--- src/rtl/adder_pkg.sv ---
// Shared constants and FSM state encoding for the nibble-serial adder scheduler.
package adder_pkg;

    localparam int NIBBLE_W = 4;

    typedef enum logic [1:0] {
        IDLE = 2'd0,
        CALC = 2'd1,
        DONE = 2'd2
    } state_t;

endpackage

--- src/rtl/adder_par.sv ---
// 4-bit parallel adder slice: out = a + b, carry = carry out of bit 3.
module adder_par
    import adder_pkg::*;
(
    input  logic [NIBBLE_W-1:0] a,
    input  logic [NIBBLE_W-1:0] b,
    output logic [NIBBLE_W-1:0] out,
    output logic                carry
);

    assign {carry, out} = {1'b0, a} + {1'b0, b};

endmodule

--- src/rtl/adder_sched.sv ---
// Two-requester scheduler sharing one 4-bit adder slice, W-bit sum one nibble per cycle.
// Optional subtract support via macro ADDER_SCHED_SUB_EN (adds req0_sub / req1_sub ports).
module adder_sched
    import adder_pkg::*;
#(
    parameter  int NIBBLES = 4,
    localparam int W       = NIBBLE_W * NIBBLES
) (
    input  logic         clk,
    input  logic         rst_n,
    input  logic         req0_valid,
    output logic         req0_ready,
    input  logic [W-1:0] req0_a,
    input  logic [W-1:0] req0_b,
`ifdef ADDER_SCHED_SUB_EN
    input  logic         req0_sub,
`endif
    input  logic         req1_valid,
    output logic         req1_ready,
    input  logic [W-1:0] req1_a,
    input  logic [W-1:0] req1_b,
`ifdef ADDER_SCHED_SUB_EN
    input  logic         req1_sub,
`endif
    output logic         res_valid,
    input  logic         res_ready,
    output logic [W-1:0] res_sum,
    output logic         res_carry,
    output logic         res_id
);

    localparam int IDX_W = (NIBBLES > 1) ? $clog2(NIBBLES) : 1;

    state_t             state;
    logic [W-1:0]       a_q, b_q;
    logic               id_q, cy_q, last_q;
    logic [IDX_W-1:0]   idx;

    logic               grant0, grant1, acc0, acc1, sub_sel;
    logic [NIBBLE_W-1:0] a_nib, b_nib, b_op, s_out;
    logic               s_c, slice_c;

`ifdef ADDER_SCHED_SUB_EN
    logic sub_q;
    assign sub_sel = acc1 ? req1_sub : req0_sub;
`else
    localparam logic sub_q = 1'b0;
    assign sub_sel = 1'b0;
`endif

    // Round-robin: on contention the requester not served last wins.
    assign grant0 = req0_valid & (~req1_valid | last_q);
    assign grant1 = req1_valid & (~req0_valid | ~last_q);
    assign req0_ready = rst_n & (state == IDLE) & grant0;
    assign req1_ready = rst_n & (state == IDLE) & grant1;
    assign acc0 = req0_valid & req0_ready;
    assign acc1 = req1_valid & req1_ready;

    assign a_nib = a_q[idx*NIBBLE_W +: NIBBLE_W];
    assign b_nib = sub_q ? ~b_q[idx*NIBBLE_W +: NIBBLE_W] : b_q[idx*NIBBLE_W +: NIBBLE_W];

    // The slice has no carry-in, so fold it into b; b=F with carry-in wraps to 0 and
    // the lost carry is restored below.
    assign b_op    = b_nib + {{(NIBBLE_W-1){1'b0}}, cy_q};
    assign slice_c = s_c | (cy_q & (&b_nib));

    adder_par u_slice (
        .a     (a_nib),
        .b     (b_op),
        .out   (s_out),
        .carry (s_c)
    );

    always_ff @(posedge clk or negedge rst_n) begin
        if (!rst_n) begin
            state     <= IDLE;
            res_valid <= 1'b0;
            res_sum   <= '0;
            res_carry <= 1'b0;
            res_id    <= 1'b0;
            a_q       <= '0;
            b_q       <= '0;
            id_q      <= 1'b0;
            cy_q      <= 1'b0;
            idx       <= '0;
            last_q    <= 1'b1;
`ifdef ADDER_SCHED_SUB_EN
            sub_q     <= 1'b0;
`endif
        end else begin
            case (state)
                IDLE: begin
                    if (acc0 | acc1) begin
                        a_q    <= acc1 ? req1_a : req0_a;
                        b_q    <= acc1 ? req1_b : req0_b;
                        id_q   <= acc1;
                        last_q <= acc1;
                        cy_q   <= sub_sel;
                        idx    <= '0;
`ifdef ADDER_SCHED_SUB_EN
                        sub_q  <= sub_sel;
`endif
                        state  <= CALC;
                    end
                end
                CALC: begin
                    res_sum[idx*NIBBLE_W +: NIBBLE_W] <= s_out;
                    cy_q <= slice_c;
                    idx  <= idx + 1'b1;
                    if (idx == IDX_W'(NIBBLES - 1)) begin
                        res_carry <= slice_c;
                        res_id    <= id_q;
                        res_valid <= 1'b1;
                        state     <= DONE;
                    end
                end
                DONE: begin
                    if (res_ready) begin
                        res_valid <= 1'b0;
                        state     <= IDLE;
                    end
                end
                default: state <= IDLE;
            endcase
        end
    end

endmodule
--- config.mk ---
export PLATFORM = ihp-sg13g2
export DESIGN_NAME = adder_sched
export DESIGN_NICKNAME = d
export VERILOG_FILES = /design/src/rtl/adder_pkg.sv /design/src/rtl/adder_par.sv /design/src/rtl/adder_sched.sv
export SDC_FILE = /design/constraint.sdc
export NUM_CORES = 1
export LEC_CHECK = 0
export ABC_AREA = 1
export BUFFER_PORTS_ARGS = -buffer_cell sg13g2_buf_1
export CORE_AREA = 35 35 142 145
export DETAILED_ROUTE_END_ITERATION = 10
export DIE_AREA = 0 0 177 180
export HOLD_SLACK_MARGIN = 0.02
export PLACE_DENSITY = 0.86
export SLEW_MARGIN = 20
export SYNTH_ARGS = -nofsm -noshare
export SYNTH_HDL_FRONTEND = slang
export SYNTH_SLANG_ARGS = --single-unit
--- constraint.sdc ---
create_clock -name clk -period 1.4 [get_ports clk]
set_input_delay 0.14 -clock clk [delete_from_list [all_inputs] [get_ports clk]]
set_output_delay 0.14 -clock clk [all_outputs]
set_load 0.005 [all_outputs]
==> results of run 1 <==
flip-flops by register name, indices dropped and copies added, names as in the netlist:
signal / flops
state: 2
last_q: 1
res_carry: 1
a_q: 16
cy_q: 1
res_sum: 16
res_valid: 1
b_q: 16
res_id: 1
idx: 2
id_q: 1
stage by stage:
| step | hold slack [ns] | TNS (ns) | worst slack (ns) |
|---|---|---|---|
| after detailed placement | 0.283 | -0.819 | -0.117 |
| after global routing | 0.0103 | -2.01 | -0.185 |
| after CTS | 0.0208 | -0.0638 | -0.0299 |
| after floorplan | 0.221 | 0 | 0.111 |
| after global placement | 0.283 | -0.0895 | -0.0199 |
| final | 0.0354 | -0.260 | -0.0528 |
synthesized netlist by cell type (all sizes together):
cell / count
nand4: 1
o21ai: 49
a22oi: 12
a21o: 12
a21oi: 37
nor2: 57
inv: 49
nor3: 5
nand2: 58
nor4: 1
nand3: 12
buf: 13
dfrbpq: 58
nor2b: 6
xnor2: 3
nand2b: 6
power groups by stage:
stage          registers (uW)  clock network, uW  logic (uW)
6_report                 3670               1350        3020
5_1_grt                  3710               1450        3350
4_1_cts                  3670               1370        2770
3_5_place_dp             3680                  0        2610
3_3_place_gp             3660                  0        2500
2_1_floorplan            3600                  0        1860
cell type report:
class,count,area (um2)
Timing Repair Buffer,187,1770
Multi-Input combinational cell,259,2360
Clock buffer,17,392
Clock inverter,6,32.7
Fill cell,530,3610
Inverter,49,270
Sequential cell,58,2840
worst max-delay path by stage:
stage          slack [ns]  startpoint     endpoint
2_1_floorplan        0.11      idx[0]  res_sum[11]
3_3_place_gp        -0.02      idx[1]   res_sum[7]
3_5_place_dp        -0.12      idx[1]  res_sum[15]
4_1_cts             -0.03      idx[1]  res_sum[15]
5_1_grt             -0.18      idx[1]   res_sum[7]
6_report            -0.05      idx[1]  res_sum[15]
per-layer routing:
| layer | vias up | GRT usage | part of all wire |
|---|---|---|---|
| Metal1 | 1685 | - | - |
| Metal2 | 1496 | 0.159 | 0.52 |
| Metal3 | 116 | 0.0944 | 0.43 |
| Metal4 | 0 | 0.00416 | 0.052 |
| Metal5 | - | 0 | 0 |
cell families (layout without fill, tap and decap cells):
| family | after synthesis | in the layout |
|---|---|---|
| xor+xnor | 3 | 3 |
| buf+inv | 62 | 259 |
| compound gates | 110 | 110 |
| simple gates | 146 | 146 |
| flops | 58 | 58 |
worst register-to-register path: stages (launching register included):
cell and delay, ns:
dfrbpq_2 0.23, nor2_2 0.15, nand2_2 0.07, nand2_2 0.04, nor2_2 0.05, nor2b_2 0.09, nand3_1 0.15, nand3_1 0.07
buf_4 0.10, nand2_2 0.06, nor2_2 0.08, nor2_2 0.04, nor2_2 0.08, nor3_1 0.05, nor2b_1 0.06
repair_timing:
item	CTS	global route
pin swaps	7	7
setup buffers	11	7
hold buffers	29	9
hold endpoints to repair	20	9
setup endpoints to repair	15	20
gates resized for setup	10	15
==> qor.csv, run 1 <==
stage,metric,value,unit
cells_and_area,Layout Utilization,0.680,
synth,register bit count reported by yosys,58,
cells_and_area,ANT cells,0,
place,Final GP Congestion,0.570,
route,First DRT Iteration DRCs,196,
clock_tree,H-tree Lvls,4,
synth,cell area after synthesis,0.00554,mm2
sta,Max Slew Vio Count,0,
floorplanning,die boundary width,177,um
worst_setup_path,CP cell instances,nor2_2 -> nand2_2 -> nand2_2 -> nor2_2 -> nor2b_2 -> nand3_1 -> nand3_1 -> buf_4 -> nand2_2 -> nor2_2 -> nor2_2 -> nor2_2 -> nor3_1 -> nor2b_1,
synth,xor/xnor share of the synthesized area,0.00786,
sta,worst-margin pin slew,0.217,ns
route,Metal2 wire length,7930,um
global_routing,total gr overflow,0,
sta,final setup fails,8,
floorplanning,I/O Pins,90,
sta,RSZ-0062 raised after global routing,true,
place,Buffers on Ports,89,
cells_and_area,most frequent cells in the layout,"buf_1, dfrbpq_1, inv_1",
synth,sequential-to-total area share from yosys stat,0.513,
global_routing,first-pass GRT wire length,22200,um
global_routing,GRT Total Usage,0.0629,
route,Vias,3297,
job,max-cap violations,0,
cells_and_area,"commonest non-fill, non-tap cell in the layout",buf_1,
cells_and_area,Final #Nets,641,
power_and_ir_drop,Static Leak,0.284,uW
route,DRC viols,0,
clock_tree,"CTS clk-pin slew, worst paths",0.03,ns
worst_setup_path,CP Max Fanout,7,
worst_setup_path,crit path launch type,flop,
synth,compound-cell area share of the yosys netlist,0.193,
synth,Syn Area/Cell,14.6,um2
route,antenna-violating nets left,0,
place,hpwl dp,11300,um
min_path,worst hold path class,input pin to flop,
clock_tree,Clock Latency Late Sink,0.33,ns
floorplanning,die height,180,um
worst_setup_path,worst reg-to-reg setup slack,-0.05,ns
cells_and_area,Area Overhead vs Synth,38.3,%
synth,post-synth top area share,0.513,
clock_tree,number of buffers on the longest clock path,2,
worst_setup_path,Worst path top cell family by delay,simple AND/OR/NAND/NOR gates,
floorplanning,Die ar.,0.0319,mm2
synth,Syn Nets,448,
sta,Worst slew margin,0.913,
synth,synth unique cells,22,
power_and_ir_drop,Tot Pwr,8040,uW
run_status,failing checks,"fanout limit, setup timing",
min_path,hold_sp,req1_a[11],
worst_setup_path,critical path's most frequent cell,nor2_2,
sta,FMAX,0.688,GHz
power_and_ir_drop,combinational share of power,0.376,
synth,share of cell area taken by muxes after synthesis,0,
floorplanning,Core Region,0.0113,mm2
floorplanning,TAP cells,0,
route,Metal3 wire length,6530,um
sta,final hold vios,0,
worst_setup_path,worst reg-to-reg path cell count,14,
worst_setup_path,Worst path max stage delay,0.23,ns
sta,Final Cycle Share,1.04,
global_routing,vias in the first global route,3183,
power_and_ir_drop,Flop pwr share,0.456,
cells_and_area,Layout Cells excl Fill,576,
power_and_ir_drop,Pwr Density,1050,mW/mm2
worst_setup_path,WP data required,1.61,ns
sta,minimum clock period,1.45,ns
power_and_ir_drop,Internal,5460,uW
synth,Yosys warning total,1,
place,Placed Area,0.00637,mm2
worst_setup_path,Worst path slowest cell,dfrbpq_2,
worst_setup_path,Arrival @ worst endpoint,1.66,ns
cells_and_area,final instance area,0.00766,mm2
synth,largest family of logic cells by synthesized area,simple AND/OR/NAND/NOR gates,
worst_setup_path,critical path depth in cells,14,
worst_setup_path,"Buf+Inv Stages, Crit Path",1,
run_status,status,"complete, but fails checks",
worst_setup_path,Setup crit end kind,flop,
min_path,Worst Hold Path EP,a_q[11],
clock_tree,Root Buffer Master,buf_4,
synth,simple-gate area share of the yosys netlist,0.214,
cells_and_area,fraction of layout cells with a size suffix above 1,0.108,
min_path,Worst Hold Path Cells,3,
sta,Fin Clk Skew,0.00905,ns
floorplanning,Initial Utilization,0.491,
power_and_ir_drop,sw power,2590,uW
route,vias per cell,5.72,
global_routing,initial antenna violation count,0,
route,WL Metal4,788,um
sta,max-fanout violation count,1,
power_and_ir_drop,worst-case vdd ir drop,12900,uV
clock_tree,CTS Sinks,58,
worst_setup_path,Setup CP Type,flop to flop,
floorplanning,row cnt,28,
route,total routed wirelength,15200,um
place,post-placement cell count,497,
worst_setup_path,FF-to-FF End,res_sum[15],
route,Pre-antenna DRT Iters,4,
synth,post-synth top area cell,dfrbpq_1,
sta,final worst slack,-0.0528,ns
synth,Post-Syn Instances,379,
clock_tree,CTS tree,built,
clock_tree,CTS Buf Count,17,
power_and_ir_drop,Sw Share,0.322,
power_and_ir_drop,share of total power in the clock network,0.168,
worst_setup_path,Worst R2R Start,idx[1],
synth,top post-synthesis cells by area,"dfrbpq_1, o21ai_1, nor2_1",
global_routing,largest net degree at the start of global routing,17,
route,Routed WL per cell,26.5,um
Note: power is estimated with default switching activity, not from simulation.
==> run 2, diff against run 1 <==
--- a/config.mk
+++ b/config.mk
@@ -7,11 +7,12 @@
 export LEC_CHECK = 0
 export ABC_AREA = 1
 export BUFFER_PORTS_ARGS = -buffer_cell sg13g2_buf_1
-export CORE_AREA = 35 35 142 145
+export CORE_AREA = 35 35 188 191
 export DETAILED_ROUTE_END_ITERATION = 10
-export DIE_AREA = 0 0 177 180
+export DIE_AREA = 0 0 223 226
 export HOLD_SLACK_MARGIN = 0.02
-export PLACE_DENSITY = 0.86
+export MAX_ROUTING_LAYER = Metal4
+export PLACE_DENSITY = 0.52
 export SLEW_MARGIN = 20
 export SYNTH_ARGS = -nofsm -noshare
 export SYNTH_HDL_FRONTEND = slang
==> run 2 against run 1 <==
  * The run still ends with fanout limit, setup timing unresolved
  * Final cell count is 4.0% lower
  * Sequential share of layout area hardly changed
  * Clock power is 73% higher
  * Clock skew fell by 0.0058 ns
  * Critical path depth shrank 2
  * Core utilization shrank 35 points
  * Count of clock-buffer cells in the layout unchanged
==> qor.csv, run 2 (synthesis results as in run 1) <==
stage,metric,value,unit,change
run_status,status,"complete, but fails checks",,
run_status,failing checks,"fanout limit, setup timing",,
power_and_ir_drop,Pwr Density,1200,mW/mm2,+14%
cells_and_area,"commonest non-fill, non-tap cell in the layout",buf_1,,
power_and_ir_drop,share of total power in the clock network,0.255,,+0.087
min_path,worst hold path class,input pin to flop,,
power_and_ir_drop,sw power,2750,uW,+6.5%
sta,RSZ-0062 raised after global routing,true,,
clock_tree,"CTS clk-pin slew, worst paths",0.03,ns,about the same
sta,final worst slack,-0.0492,ns,+0.00364 ns
clock_tree,CTS Sinks,58,,unchanged
global_routing,layer with the highest usage,Metal2,,
route,Vias,3023,,-8.3%
power_and_ir_drop,combinational share of power,0.345,,-0.031
worst_setup_path,Worst R2R Start,idx[1],,
global_routing,largest net degree at the start of global routing,17,,unchanged
global_routing,Metal4 Track Usage GR,0,,-0.00416
floorplanning,I/O Pins,90,,unchanged
min_path,Worst Hold Path EP,a_q[15],,
route,vias per cell,5.47,,-4.5%
worst_setup_path,FF-to-FF End,res_sum[11],,
floorplanning,Core Region,0.0231,mm2,+100%
global_routing,Metal2 Resource Use GR,0.0986,,-0.0606
clock_tree,Root Buffer Master,buf_8,,
cells_and_area,final instance area,0.00766,mm2,unchanged
power_and_ir_drop,Internal,6430,uW,+18%
sta,worst-margin pin slew,0.238,ns,+0.0209 ns
floorplanning,die boundary width,223,um,+26%
global_routing,vias in the first global route,3260,,+2.4%
worst_setup_path,Setup CP Type,flop to flop,,
power_and_ir_drop,Static Leak,1.00,uW,+250%
cells_and_area,Final #Nets,618,,-3.6%
worst_setup_path,CP Max Fanout,5,,-2
floorplanning,TAP cells,0,,unchanged
cells_and_area,most frequent cells in the layout,"buf_1, dfrbpq_1, inv_1",,
worst_setup_path,Setup crit end kind,flop,,
route,total routed wirelength,15500,um,+1.5%
job,max-cap violations,0,,unchanged
floorplanning,Initial Utilization,0.240,,-0.251
floorplanning,die height,226,um,+26%
sta,Fin Clk Skew,0.00324,ns,-0.00581 ns
global_routing,total gr overflow,0,,unchanged
sta,Final Cycle Share,1.04,,-0.00260
place,Buffers on Ports,89,,unchanged
place,Final GP Congestion,0.665,,+17%
route,DRC viols,0,,unchanged
route,Metal2 wire length,8300,um,+4.7%
worst_setup_path,worst reg-to-reg setup slack,-0.05,ns,about the same
sta,Worst slew margin,0.905,,-0.00833
worst_setup_path,Arrival @ worst endpoint,1.62,ns,-0.04 ns
global_routing,GRT Total Usage,0.0572,,-0.00567
place,Placed Area,0.00657,mm2,+3.0%
sta,hold_ws,0.0550,ns,+0.0197 ns
worst_setup_path,WP data required,1.57,ns,-0.04 ns
place,hpwl dp,13000,um,+15%
sta,FMAX,0.690,GHz,+0.25%
cells_and_area,fraction of layout cells with a size suffix above 1,0.145,,+0.0370
sta,final hold vios,0,,unchanged
worst_setup_path,crit path launch type,flop,,
clock_tree,CTS tree,built,,
power_and_ir_drop,worst-case vdd ir drop,32700,uV,+150%
route,First DRT Iteration DRCs,135,,-31%
sta,final setup fails,10,,+2
clock_tree,number of buffers on the longest clock path,2,,unchanged
sta,minimum clock period,1.45,ns,-0.00364 ns
clock_tree,CTS Buf Count,17,,unchanged
sta,Max Slew Vio Count,0,,unchanged
min_path,Worst Hold Path Cells,3,,unchanged
route,Pre-antenna DRT Iters,4,,unchanged
route,antenna-violating nets left,0,,unchanged
global_routing,first-pass GRT wire length,22900,um,+3.3%
sta,max-fanout violation count,1,,unchanged
clock_tree,H-tree Lvls,4,,unchanged
cells_and_area,ANT cells,0,,unchanged
route,Routed WL per cell,28.0,um,+5.8%
power_and_ir_drop,Flop pwr share,0.400,,-0.056
route,Metal3 wire length,6990,um,+7.1%
route,WL Metal4,185,um,-77%
clock_tree,Clock Latency Late Sink,0.29,ns,-0.04 ns
cells_and_area,Area Overhead vs Synth,38.3,%,unchanged
floorplanning,Die ar.,0.0504,mm2,+58%
power_and_ir_drop,Sw Share,0.300,,-0.0219
global_routing,initial antenna violation count,0,,unchanged
min_path,hold_sp,req0_a[15],,
cells_and_area,biggest regs,"a_q: 16 flops, b_q: 16 flops, res_sum: 16 flops",,
worst_setup_path,worst reg-to-reg path cell count,12,,-2
floorplanning,row cnt,40,,+43%
global_routing,grt Metal3 use,0.0700,,-0.0244
sta,setup_tns,-0.268,ns,-0.00797 ns
==> run 2: through the flow <==
stage	worst slack [ns]	util	std cells	total power, uW
after floorplan	0.111	-	379	5460
after global placement	-0.0442	0.285	514	6580
after detailed placement	-0.0666	0.285	514	6620
after CTS	0.000803	0.322	541	9060
after global routing	-0.151	0.332	553	9810
final	-0.0492	0.332	553	9190
==> run 2: critical path, cell delays in order (launching register included) <==
cell and delay, ns:
dfrbpq_2 0.24, buf_8 0.10, nand3_1 0.07, nand2_1 0.06, nor2_2 0.05, nor2b_2 0.09
buf_1 0.09, nand4_1 0.16, nand3_1 0.10, nand2_2 0.07, nor3_2 0.14, nor3_1 0.08
nor2b_1 0.06
==> run 2: cell type report <==
type,instances,area [um2]
clock buffers,17,749
clock inverters,6,32.7
fillers,1567,15400
inverters,49,278
multi-input cells,259,2380
flip-flops and latches,58,2850
repair buffers,164,1380
==> run 2: power by group through the flow <==
stage                     registers, uW  logic, uW  clock network, uW
after floorplan                    3600       1860                  0
after CTS                          3690       2990               2380
after global placement             3690       2890                  0
after global routing               3750       3620               2440
final                              3680       3170               2340
after detailed placement           3690       2920                  0
==> run 2: worst max-delay path by stage <==
| stage | from | endpoint | slack [ns] | depth (start not counted) |
|---|---|---|---|---|
| after floorplan | idx[0] | res_sum[11] | 0.11 | 14 |
| after global placement | idx[1] | res_carry | -0.04 | 14 |
| after detailed placement | idx[1] | res_sum[11] | -0.07 | 13 |
| after CTS | idx[1] | res_sum[11] | 0.0008 | 12 |
| after global routing | idx[1] | res_sum[7] | -0.15 | 13 |
| final | idx[1] | res_sum[11] | -0.05 | 12 |
==> run 2: repair_timing <==
item	CTS	global route
setup buffers	3	12
pin swaps	8	11
setup endpoints to repair	12	23
hold endpoints to repair	1	0
hold buffers	1	0
resized for setup	14	26
==> run 2: metal layers <==
metal   part of all wire  vias to the layer above
Metal1                 -                     1633
Metal2              0.54                     1352
Metal3              0.45                       38
Metal4             0.012                        0
Metal5                 0                        -
